### src/rtl/regfile_writeback_if.sv
// Bundle between the two result producers, the write-back block and the
// register-file write port.
//
// Handshake: a producer raises <src>_valid with <src>_rd/<src>_data stable.
// The entry is transferred at the rising edge where valid && ready are both 1.
// Payload must be held unchanged while valid && !ready. ready is derived only
// from registered FIFO occupancy, never from same-cycle valid or pop activity.
interface regfile_writeback_if #(
  parameter int DATA_WIDTH    = 32,
  parameter int NUM_REGISTERS = 32
);
  localparam int AW = $clog2(NUM_REGISTERS);

  logic                     alu_valid;
  logic                     alu_ready;
  logic [AW-1:0]            alu_rd;
  logic [DATA_WIDTH-1:0]    alu_data;
  logic                     ld_valid;
  logic                     ld_ready;
  logic [AW-1:0]            ld_rd;
  logic [DATA_WIDTH-1:0]    ld_data;
  logic                     write;
  logic [AW-1:0]            reg_wr;
  logic [DATA_WIDTH-1:0]    data_in;
  logic [NUM_REGISTERS-1:0] busy;

  // Write-back block side: consumes results, drives the register file.
  modport slave (
    input  alu_valid, alu_rd, alu_data, ld_valid, ld_rd, ld_data,
    output alu_ready, ld_ready, write, reg_wr, data_in, busy
  );

  // Producer / environment side.
  modport master (
    output alu_valid, alu_rd, alu_data, ld_valid, ld_rd, ld_data,
    input  alu_ready, ld_ready, write, reg_wr, data_in, busy
  );
endinterface

### src/rtl/regfile_writeback.sv
// Register-file write-back initiator: buffers ALU and load results in small
// per-source FIFOs, round-robins them onto the single write port, and reports
// which registers have writes still pending.
// Source index 0 is the ALU, index 1 is the load unit.
module regfile_writeback #(
  parameter int DATA_WIDTH    = 32,
  parameter int NUM_REGISTERS = 32,
  parameter int FIFO_DEPTH    = 2
) (
  input logic             clk,
  input logic             rst,
  regfile_writeback_if.slave bus
);
  localparam int AW = $clog2(NUM_REGISTERS);
  localparam int PW = $clog2(FIFO_DEPTH);
  localparam int CW = PW + 1;

  // Source-indexed views of the two producer ports
  logic [1:0]            in_valid;
  logic [AW-1:0]         in_rd   [2];
  logic [DATA_WIDTH-1:0] in_data [2];

  // FIFO storage and pointers; occupancy is the pointer difference
  logic [AW-1:0]         rd_mem_q   [2][FIFO_DEPTH];
  logic [DATA_WIDTH-1:0] data_mem_q [2][FIFO_DEPTH];
  logic [CW-1:0]         wptr_q [2];
  logic [CW-1:0]         wptr_d [2];
  logic [CW-1:0]         rptr_q [2];
  logic [CW-1:0]         rptr_d [2];
  logic [CW-1:0]         count  [2];
  logic [1:0]            ready;
  logic [1:0]            push;
  logic [1:0]            pop;
  logic [1:0]            nonempty;

  // Arbitration and output registers; rr_ld_q=1 means load wins a tie
  logic                     rr_ld_q, rr_ld_d;
  logic                     gsel;
  logic [AW-1:0]            head_rd;
  logic [DATA_WIDTH-1:0]    head_data;
  logic                     write_q, write_d;
  logic [AW-1:0]            reg_wr_q, reg_wr_d;
  logic [DATA_WIDTH-1:0]    data_q, data_d;
  logic [NUM_REGISTERS-1:0] busy_v;
  logic [PW-1:0]            slot;

  assign in_valid   = {bus.ld_valid, bus.alu_valid};
  assign in_rd[0]   = bus.alu_rd;
  assign in_rd[1]   = bus.ld_rd;
  assign in_data[0] = bus.alu_data;
  assign in_data[1] = bus.ld_data;

  assign bus.alu_ready = ready[0];
  assign bus.ld_ready  = ready[1];
  assign bus.write     = write_q;
  assign bus.reg_wr    = reg_wr_q;
  assign bus.data_in   = data_q;
  assign bus.busy      = busy_v;

  // Occupancy, ready (registered occupancy only, masked during reset) and push
  always_comb begin
    for (int s = 0; s < 2; s++) begin
      count[s]    = wptr_q[s] - rptr_q[s];
      nonempty[s] = (count[s] != '0);
      ready[s]    = !rst && (count[s] < CW'(FIFO_DEPTH));
      push[s]     = in_valid[s] && ready[s];
    end
  end

  // Round-robin grant on the FIFO heads; a lone non-empty source always wins
  always_comb begin
    pop = 2'b00;
    if (nonempty[0] && nonempty[1]) begin
      if (rr_ld_q) pop[1] = 1'b1;
      else         pop[0] = 1'b1;
    end else begin
      pop = nonempty;
    end
    gsel      = pop[1];
    head_rd   = rd_mem_q[gsel][rptr_q[gsel][PW-1:0]];
    head_data = data_mem_q[gsel][rptr_q[gsel][PW-1:0]];
  end

  // Next state: pointers, tie-break pointer and the write-port registers
  always_comb begin
    for (int s = 0; s < 2; s++) begin
      wptr_d[s] = wptr_q[s] + CW'(push[s]);
      rptr_d[s] = rptr_q[s] + CW'(pop[s]);
    end
    rr_ld_d  = rr_ld_q;
    write_d  = 1'b0;
    reg_wr_d = reg_wr_q;
    data_d   = data_q;
    if (pop[0]) rr_ld_d = 1'b1;
    if (pop[1]) rr_ld_d = 1'b0;
    if (pop != 2'b00) begin
      // x0 entries use the slot but never reach the register file
      write_d  = (head_rd != '0);
      reg_wr_d = head_rd;
      data_d   = head_data;
    end
  end

  // Pending-write vector: every live FIFO entry plus the write being driven
  always_comb begin
    busy_v = '0;
    slot   = '0;
    for (int s = 0; s < 2; s++) begin
      for (int k = 0; k < FIFO_DEPTH; k++) begin
        slot = rptr_q[s][PW-1:0] + PW'(k);
        if (CW'(k) < count[s]) busy_v[rd_mem_q[s][slot]] = 1'b1;
      end
    end
    if (write_q) busy_v[reg_wr_q] = 1'b1;
    busy_v[0] = 1'b0;
  end

  // Control state register with synchronous reset discarding queued entries
  always_ff @(posedge clk) begin
    if (rst) begin
      for (int s = 0; s < 2; s++) begin
        wptr_q[s] <= '0;
        rptr_q[s] <= '0;
      end
      rr_ld_q  <= 1'b1;
      write_q  <= 1'b0;
      reg_wr_q <= '0;
      data_q   <= '0;
    end else begin
      for (int s = 0; s < 2; s++) begin
        wptr_q[s] <= wptr_d[s];
        rptr_q[s] <= rptr_d[s];
      end
      rr_ld_q  <= rr_ld_d;
      write_q  <= write_d;
      reg_wr_q <= reg_wr_d;
      data_q   <= data_d;
    end
  end

  // FIFO storage write on accepted handshakes
  always_ff @(posedge clk) begin
    for (int s = 0; s < 2; s++) begin
      if (push[s]) begin
        rd_mem_q[s][wptr_q[s][PW-1:0]]   <= in_rd[s];
        data_mem_q[s][wptr_q[s][PW-1:0]] <= in_data[s];
      end
    end
  end
endmodule

### src/flat_wrapper.sv
// flat-port wrapper written by rule: the top's interface ports become plain ports
module regfile_writeback_flat 
#(
  parameter int DATA_WIDTH    = 32,
  parameter int NUM_REGISTERS = 32,
  parameter int FIFO_DEPTH    = 2
)
  (clk, rst, bus_alu_valid, bus_alu_rd, bus_alu_data, bus_ld_valid, bus_ld_rd, bus_ld_data, bus_alu_ready, bus_ld_ready, bus_write, bus_reg_wr, bus_data_in, bus_busy);
  regfile_writeback_if #(.DATA_WIDTH(DATA_WIDTH), .NUM_REGISTERS(NUM_REGISTERS)) bus_i ();
  input logic clk;
  input logic rst;
  input wire logic [$bits(bus_i.alu_valid)-1:0] bus_alu_valid;
  input wire logic [$bits(bus_i.alu_rd)-1:0] bus_alu_rd;
  input wire logic [$bits(bus_i.alu_data)-1:0] bus_alu_data;
  input wire logic [$bits(bus_i.ld_valid)-1:0] bus_ld_valid;
  input wire logic [$bits(bus_i.ld_rd)-1:0] bus_ld_rd;
  input wire logic [$bits(bus_i.ld_data)-1:0] bus_ld_data;
  output wire logic [$bits(bus_i.alu_ready)-1:0] bus_alu_ready;
  output wire logic [$bits(bus_i.ld_ready)-1:0] bus_ld_ready;
  output wire logic [$bits(bus_i.write)-1:0] bus_write;
  output wire logic [$bits(bus_i.reg_wr)-1:0] bus_reg_wr;
  output wire logic [$bits(bus_i.data_in)-1:0] bus_data_in;
  output wire logic [$bits(bus_i.busy)-1:0] bus_busy;
  assign bus_i.alu_valid = bus_alu_valid;
  assign bus_i.alu_rd = bus_alu_rd;
  assign bus_i.alu_data = bus_alu_data;
  assign bus_i.ld_valid = bus_ld_valid;
  assign bus_i.ld_rd = bus_ld_rd;
  assign bus_i.ld_data = bus_ld_data;
  assign bus_alu_ready = bus_i.alu_ready;
  assign bus_ld_ready = bus_i.ld_ready;
  assign bus_write = bus_i.write;
  assign bus_reg_wr = bus_i.reg_wr;
  assign bus_data_in = bus_i.data_in;
  assign bus_busy = bus_i.busy;
  regfile_writeback #(.DATA_WIDTH(DATA_WIDTH), .NUM_REGISTERS(NUM_REGISTERS), .FIFO_DEPTH(FIFO_DEPTH)) u_core (.clk(clk), .rst(rst), .bus(bus_i));
endmodule
### config.mk
export PLATFORM = ihp-sg13g2
export DESIGN_NAME = regfile_writeback_flat
export DESIGN_NICKNAME = d
export VERILOG_FILES = /design/src/rtl/regfile_writeback_if.sv /design/src/rtl/regfile_writeback.sv /design/src/flat_wrapper.sv
export SDC_FILE = /design/constraint.sdc
export NUM_CORES = 1
export LEC_CHECK = 0
export ABC_AREA = 1
export BUFFER_PORTS_ARGS = -buffer_cell sg13g2_buf_4
export CELL_PAD_IN_SITES_DETAIL_PLACEMENT = 0
export CELL_PAD_IN_SITES_GLOBAL_PLACEMENT = 2
export CORE_MARGIN = 20
export CORE_UTILIZATION = 40
export CTS_BUF_LIST = sg13g2_buf_16
export DETAILED_ROUTE_END_ITERATION = 16
export GPL_TIMING_DRIVEN = 1
export PLACE_DENSITY = 0.95
export SLEW_MARGIN = 25
export SYNTH_ARGS = -nofsm -noshare
export SYNTH_HDL_FRONTEND = slang
export SYNTH_SLANG_ARGS = --single-unit
export TNS_END_PERCENT = 1
### constraint.sdc
create_clock -name clk -period 2.7 [get_ports clk]
set_clock_uncertainty 0.05 [all_clocks]
set_input_delay 0.54 -clock clk [delete_from_list [all_inputs] [get_ports clk]]
set_output_delay 0.54 -clock clk [all_outputs]
set_load 0.02 [all_outputs]
==> out/qor.txt, run 1 <==
status -> finished with violations
violated checks -> fanout limit
Hold WC Path Type -> flip-flop to flip-flop
Clock Path Buffers -> 3
top post-synthesis cells by area -> dfrbpq_1 49%, o21ai_1 12%, nand2_1 8.0%
P_sw -> 4552 uW
Root Driver -> buf_16
Layout Cells excl Fill -> 1,771
period utilization -> 92.07%
switching part of the total power -> 31.21%
Skew-Pair Late Insertion Delay -> 0.29 ns
initial antenna violation count -> 0
post-synthesis cell area -> 0.01932 sq mm
number of gates resized after cts -> 0
Inst Count DP -> 1,719
tap cells -> 0
max incr delay on CP -> 0.42 ns
clock tree from TritonCTS -> built
Top FF cell, synth -> dfrbpq_1
total track usage -> 8.852%
DR top layer -> Metal5
num rows -> 57
Port Buffer Count -> 148
Mean Syn Cell Area -> 14.22 sq um
LEAKAGE -> 1.544 uW
Core Area -> 0.04726 sq mm
Comb power frac -> 31.7%
Pwr Density -> 586.9 mW/mm^2
Worst-path clk slew -> 0.02 ns
WL Metal2 -> 25,910 um
Power, Total -> 14,580 uW
worst-path cell chain -> buf_1, buf_1, nor2_1, a21oi_1, nand2_1, nor2_1, a221oi_1, nand2_1, buf_4
largest fanout on the critical path -> 8
crit end category -> output port
unrepaired setup endpoints after global routing -> no
critical path class -> flip-flop to output port
via/cell ratio -> 5.581
NumNets Final -> 1,848
Synth top area share -> 49.46%
first-pass GRT wire length -> 69,440 um
gpl congestion -> 0.5520
sequential element share of the synthesized area -> 49.46%
min Tclk post-route -> 2.486 ns
data required time at the worst endpoint -> 2.11 ns
vias in the first global route -> 9,952
DR iter-0 viols -> 558
share of layout cells above drive strength 1 -> 12.82%
Die Ht -> 259.8 um
cell with the most instances after synthesis -> o21ai_1
routed wl Metal3 -> 18,150 um
Routed WL -> 46,070 um
remaining antenna violation count -> 0
Area growth, synth to finish -> 28.66%
global route total overflow -> 0
drt first pass iters -> 5
area leader, netlist -> dfrbpq_1
Slew Limit Headroom -> 69.03%
DRC viols -> 0
fin. max-slew vios -> 0
setup TNS -> 0 ns
diodes inserted -> 0
H-tree lvl count -> 5
Final setup viols -> 0
Max VDD drop -> 11.05 mV
largest net degree at the start of global routing -> 17
Hold Buf Count CTS -> 0
Setup Buffers After CTS -> 0
Least-Margin Pin Slew -> 0.7765 ns
Netlist cell types -> 31
Yosys Warn Count -> 1
number of max-cap violations -> 0
crit path launch type -> flip-flop
Post-Syn Instances -> 1,358
Max Clk Rate -> 402.3 MHz
Die Area -> 0.06747 sq mm
Die X -> 259.8 um
clock network fraction of design power -> 25.2%
Initial Util -> 40.87%
Via Count -> 9,884
Critical Path AT -> 1.90 ns
cts bufs inserted -> 49
Final Hold Fails -> 0
max-fanout violation count -> 1
internal power component -> 10,030 uW
CP max-delay cell -> nor2_1
DR WL/cell -> 26.01 um
Top Ports -> 150
Metal4 Routed Length -> 1941 um
Synth Register Bits -> 195
Synth top cells by count -> 255 x o21ai_1, 213 x nand2_1, 197 x inv_1
Flop pwr share -> 43.2%
dpl hpwl -> 37,150 um
clk sinks -> 195
==> cells in the final DEF (no fill, tap or decap), types with 5 or more instances in the layout <==
cell type and count:
nand3_1 20, o21ai_1 255, buf_1 103, buf_16 49, nand2_1 213, nand2b_1 29, tiehi 195, a22oi_1 23
a21oi_1 138, nor2_1 85, inv_1 200, and2_1 38, nor2b_1 5, nor3_1 16, a221oi_1 15, nand2_2 16
nand4_1 8, buf_4 148, dfrbpq_1 195
==> power by group through the flow <==
stage | Combinational, uW | Sequential, uW | Clock (uW)
after floorplan | 3240 | 6170 | 0
after global placement | 4540 | 6320 | 0
after detailed placement | 4620 | 6330 | 0
after CTS | 4650 | 6300 | 3710
after global routing | 5210 | 6390 | 3820
final | 4620 | 6290 | 3670
==> kinds of logic (layout without fill, tap and decap cells) <==
logic type | Yosys count | in the layout | share of synthesized area [%]
flops | 195 | 195 | 49.46
compound gates | 434 | 434 | 21.10
simple gates | 436 | 436 | 18.01
buf+inv | 287 | 506 | 11.06
other cells | 2 | 196 | 0.07515
xor+xnor | 4 | 4 | 0.3006
==> stage by stage <==
step	hold slack, ns	utilization (%)	cell area (sq um)	setup WS, ns
finish	0.2322	52.58	24850	0.2141
global route	0.2496	52.58	24850	0.03129
CTS	0.2378	52.58	24850	0.2300
detailed placement	0.2310	47.84	22610	0.5603
global placement	0.2276	47.84	22610	0.5472
floorplan	0.2168	-	20720	1.012
==> area by class of cell <==
cell class | count | area [sq um]
clock buffer | 49 | 2223
clock inverter | 3 | 16.33
fill | 2795 | 22410
inverter | 202 | 1119
multi-input combinational | 874 | 7613
sequential | 195 | 9553
tie | 196 | 1422
timing repair buffer | 252 | 2905
==> registers in the layout, indices dropped and copies added (netlist names) <==
signal and cells:
u_core.bus.data_in 32, u_core.bus.reg_wr 5, u_core.bus.write 1, u_core.data_mem_q 128
u_core.rd_mem_q 20, u_core.rptr_q 4, u_core.rr_ld_q 1, u_core.wptr_q 4
==> critical path, delay by kind of cell, from the launching register on <==
| family | cells | cell delay, ns |
|---|---|---|
| AND/OR/NAND/NOR | 4 | 0.68 |
| buffers and inverters | 3 | 0.45 |
| AO/OA/AOI/OAI | 2 | 0.28 |
| flip-flops | 1 | 0.20 |
==> worst paths after layout <==
check,start,slack (ns),to,cells past startpoint
worst max-delay path,u_core.rptr_q[1][0]$_SDFF_PP0_,0.21,bus_busy[7],9
worst min-delay path,u_core.data_mem_q[1][25]$_DFFE_PP_,0.23,u_core.data_mem_q[1][25]$_DFFE_PP_,2
worst max register to register,u_core.rptr_q[0][0]$_SDFF_PP0_,0.71,u_core.bus.data_in[19]$_SDFFE_PP0P_,12
worst min register to register,u_core.data_mem_q[1][25]$_DFFE_PP_,0.23,u_core.data_mem_q[1][25]$_DFFE_PP_,2
==> routing by layer <==
| metal | vias up | GRT usage [%] |
|---|---|---|
| Metal1 | 5185 | - |
| Metal2 | 4420 | 23.81 |
| Metal3 | 269 | 12.56 |
| Metal4 | 10 | 0.3191 |
| Metal5 | - | 0 |
(Power assumes the default switching activity.)
==> inputs of run 2 (changes only) <==
- PLACE_DENSITY: 0.95 -> 0.85
- RECOVER_POWER: default -> 25
==> out/qor.txt, run 2 (same netlist as run 1, synthesis figures left out) <==
status -> finished with violations
violated checks -> fanout limit
max reg flops -> 128
Critical R2R Launch -> u_core.rptr_q[0][0]$_SDFF_PP0_
Final setup viols -> 0
Hold WC Path Type -> flip-flop to flip-flop
Hold Buf Count CTS -> 0
remaining antenna violation count -> 0
Setup Buffers After CTS -> 0
min Tclk post-route -> 2.475 ns
HP Start -> u_core.data_mem_q[1][24]$_DFFE_PP_
via/cell ratio -> 5.511
Final WS setup -> 0.2248 ns
Least-Margin Pin Slew -> 0.6712 ns
critical path class -> flip-flop to output port
Clock Path Buffers -> 3
Core Util, Final -> 52.04%
final hold slack -> 0.2332 ns
crit path launch type -> flip-flop
vias in the first global route -> 10,151
setup TNS -> 0 ns
Die Ht -> 259.8 um
DRC viols -> 0
Max VDD drop -> 7.827 mV
Critical Path AT -> 1.89 ns
Critical Path Start -> u_core.rptr_q[1][0]$_SDFF_PP0_
clock tree from TritonCTS -> built
Via Count -> 9,782
num rows -> 57
number of max-cap violations -> 0
DR WL/cell -> 25.49 um
share of layout cells above drive strength 1 -> 10.59%
unrepaired setup endpoints after global routing -> no
number of gates resized after cts -> 0
period utilization -> 91.67%
r2r setup slk -> 0.53 ns
Final Hold Fails -> 0
Max Clk Rate -> 404.0 MHz
Die X -> 259.8 um
first-pass GRT wire length -> 68,960 um
Skew-Pair Late Insertion Delay -> 0.28 ns
Root Driver -> buf_16
Pwr Density -> 587.1 mW/mm^2
tap cells -> 0
cts bufs inserted -> 49
LEAKAGE -> 1.547 uW
global route total overflow -> 0
Routed WL -> 45,250 um
Worst-path clk slew -> 0.02 ns
dpl hpwl -> 37,120 um
DR iter-0 viols -> 434
Core Area -> 0.04726 sq mm
gpl congestion -> 0.5453
fillcell total -> 2,823
drt first pass iters -> 5
Post-DP Area -> 0.02265 sq mm
Slew Limit Headroom -> 73.23%
crit end category -> output port
fin. max-slew vios -> 0
initial antenna violation count -> 0
most common cell after layout, fill and taps aside -> o21ai_1
Initial Util -> 40.87%
clk sinks -> 195
diodes inserted -> 0
Port Buffer Count -> 148
max-fanout violation count -> 1
data required time at the worst endpoint -> 2.11 ns
largest fanout on the critical path -> 8
H-tree lvl count -> 5
Setup WS pre-CTS -> 0.5305 ns
total track usage -> 8.723%
final instance area -> 0.02460 sq mm
Die Area -> 0.06747 sq mm
NumNets Final -> 1,852
largest net degree at the start of global routing -> 17
Area growth, synth to finish -> 27.34%
most frequent cells in the layout -> 255 x o21ai_1, 216 x nand2_1, 201 x inv_1
Top Ports -> 150
-- run 2: per-layer routing --
metal	part of all wire (%)	routed length, um	track usage [%]	vias up
Metal1	-	-	-	5199
Metal4	3.0	1364	0.2489	4
Metal2	55	25090	22.49	4386
Metal3	42	18780	13.19	193
Metal5	0.011	5	0	-
-- run 2: through the flow --
stage	power (uW)	instances
4_1_cts	14680	1775
6_report	14440	1775
3_5_place_dp	10970	1723
3_3_place_gp	10910	1723
5_1_grt	15300	1775
2_1_floorplan	9403	1552
-- run 2: final cells by class --
cell class              instances  area [sq um]  share of cell area (%)
flip-flops and latches        195          9553                   38.84
clock inverters                 3         16.33                 0.06639
inverters                     202          1118                   4.544
multi-input cells             874          7602                   30.91
tie cells                     196          1422                   5.783
repair buffers                256          2664                   10.83
clock buffers                  49          2223                   9.036
-- run 2: worst paths after layout --
| check | cells after the start | to |
|---|---|---|
| worst min-delay path | 2 | u_core.data_mem_q[1][24]$_DFFE_PP_ |
| worst max register to register | 13 | u_core.bus.data_in[9]$_SDFFE_PP0P_ |
| worst max-delay path | 9 | bus_busy[25] |
| worst min register to register | 2 | u_core.data_mem_q[1][24]$_DFFE_PP_ |
-- run 2: power breakdown --
group / total, uW / switching (uW) / internal [uW]
clock: 3660 / 1030 / 2630
combinational: 4550 / 2980 / 1570
sequential: 6220 / 506 / 5720
total: 14400 / 4520 / 9920
-- run 2: critical path, cell delays in order, from the launching register on --
cell and delay, ns:
dfrbpq_1 0.18, buf_1 0.12, inv_1 0.15, nand2_1 0.08
nand3_1 0.13, nand2b_1 0.12, nor2_1 0.39, a221oi_1 0.22
nand2_1 0.09, buf_4 0.12
==> inputs of run 3 (changes only) <==
==> constraint.sdc (replaced) <==
create_clock -name clk -period 2.7 [get_ports clk]
set_clock_uncertainty 0.05 [all_clocks]
set_input_delay 0.675 -clock clk [delete_from_list [all_inputs] [get_ports clk]]
set_output_delay 0.675 -clock clk [all_outputs]
set_load 0.02 [all_outputs]
==> out/qor.txt, run 3 (same netlist as run 1, synthesis figures left out) <==
max reg flops -> 128
Setup WS pre-CTS -> 0.3673 ns
Die Ht -> 259.8 um
DR iter-0 viols -> 461
status -> finished with violations
crit path launch type -> flip-flop
via/cell ratio -> 5.444
gpl congestion -> 0.5447
DR WL/cell -> 25.44 um
Worst-path clk slew -> 0.02 ns
Routed WL -> 45,230 um
cell repeated most along the worst path -> nand2_1
H-tree lvl count -> 5
Skew-Pair Late Insertion Delay -> 0.29 ns
diodes inserted -> 0
Final Hold Fails -> 0
fin. max-slew vios -> 0
Core Area -> 0.04726 sq mm
vias in the first global route -> 10,213
Area growth, synth to finish -> 27.50%
number of gates resized after cts -> 0
drt first pass iters -> 5
tap cells -> 0
Final WS setup -> 0.1783 ns
global route total overflow -> 0
Worst Path Buf+Inv -> 2
initial antenna violation count -> 0
routed wl Metal3 -> 18,840 um
critical path class -> flip-flop to output port
fillcell total -> 2,830
LEAKAGE -> 1.549 uW
cts bufs inserted -> 49
HP Start -> u_core.data_mem_q[1][17]$_DFFE_PP_
Hold WC Path Type -> flip-flop to flip-flop
NumNets Final -> 1,855
Die Area -> 0.06747 sq mm
data required time at the worst endpoint -> 1.98 ns
min Tclk post-route -> 2.522 ns
final instance area -> 0.02463 sq mm
violated checks -> fanout limit
number of max-cap violations -> 0
Die X -> 259.8 um
Via Count -> 9,680
Core Util, Final -> 52.11%
max incr delay on CP -> 0.37 ns
share of layout cells above drive strength 1 -> 10.63%
Slew Limit Headroom -> 72.03%
Initial Util -> 40.87%
Layout Cells excl Fill -> 1,778
largest net degree at the start of global routing -> 17
worst-path cell chain -> buf_1, nand2_1, nand3_1, nand2_1, nor2_1, a221oi_1, nand2_1, buf_4
Setup Buffers After CTS -> 0
dpl hpwl -> 36,650 um
Max VDD drop -> 17.82 mV
Critical Path AT -> 1.80 ns
largest delay contributor family on the critical path -> simple AND/OR/NAND/NOR gates
Root Driver -> buf_16
crit end category -> output port
Critical R2R Launch -> u_core.rptr_q[0][0]$_SDFF_PP0_
most frequent cells in the layout -> 255 x o21ai_1, 216 x nand2_1, 201 x inv_1
Clock Path Buffers -> 3
Top Ports -> 150
unrepaired setup endpoints after global routing -> no
Port Buffer Count -> 148
clock tree from TritonCTS -> built
total track usage -> 8.851%
setup TNS -> 0 ns
max-fanout violation count -> 1
period utilization -> 93.40%
Max Clk Rate -> 396.6 MHz
num rows -> 57
Post-DP Area -> 0.02267 sq mm
Metal4 Routed Length -> 1293 um
clk sinks -> 195
Inst Count DP -> 1,725
Pwr Density -> 587.0 mW/mm^2
Least-Margin Pin Slew -> 0.7014 ns
most common cell after layout, fill and taps aside -> o21ai_1
largest fanout on the critical path -> 8
WL Metal2 -> 25,090 um
Final setup viols -> 0
Hold Buf Count CTS -> 0
first-pass GRT wire length -> 70,060 um
Critical Path Start -> u_core.rptr_q[1][0]$_SDFF_PP0_
remaining antenna violation count -> 0
DRC viols -> 0
CP max-delay cell -> nor2_1
==> run 3: metrics by stage <==
step	total power [uW]	hold slack, ns
2_1_floorplan	9403	0.2168
3_3_place_gp	10910	0.2275
3_5_place_dp	10960	0.2312
4_1_cts	14690	0.2381
5_1_grt	15340	0.2470
6_report	14460	0.2353
==> run 3: cell type report <==
class / instances / area (sq um) / share of cell area [%]
multi-input combinational: 874 / 7602 / 30.87
timing repair buffer: 259 / 2698 / 10.95
tie: 196 / 1422 / 5.776
sequential: 195 / 9553 / 38.79
inverter: 202 / 1114 / 4.523
clock inverter: 3 / 16.33 / 0.06630
clock buffer: 49 / 2223 / 9.025
==> run 3: final timing paths <==
| check | endpoint | slack (ns) | depth (start not counted) |
|---|---|---|---|
| setup / recovery | bus_busy[18] | 0.18 | 8 |
| hold / removal | u_core.data_mem_q[1][17]$_DFFE_PP_ | 0.24 | 2 |
| setup reg to reg | u_core.bus.data_in[23]$_SDFFE_PP0P_ | 0.46 | 14 |
| hold reg to reg | u_core.data_mem_q[1][17]$_DFFE_PP_ | 0.24 | 2 |
==> run 3: where the power goes <==
part           total (uW)  switching, uW  internal, uW
logic                4560           2980          1580
clock network        3680           1050          2630
registers            6210            497          5720
==> run 3: worst register-to-register path: stages, from the launching register on <==
cell and delay, ns:
dfrbpq_1 0.25, inv_1 0.16, buf_1 0.12, nand2_2 0.04, nand3_1 0.18, buf_1 0.15, nand2_1 0.08, nand2_2 0.17
nand2_2 0.06, nand2_2 0.15, buf_2 0.17, buf_1 0.18, o21ai_1 0.17, and2_1 0.12, a21oi_1 0.06
==> run 3: layer usage <==
metal	GRT usage, %	vias to the layer above	share of wire, %
Metal1	-	5184	-
Metal2	22.84	4328	55
Metal3	13.43	168	42
Metal4	0.1659	0	2.9
Metal5	0	-	0
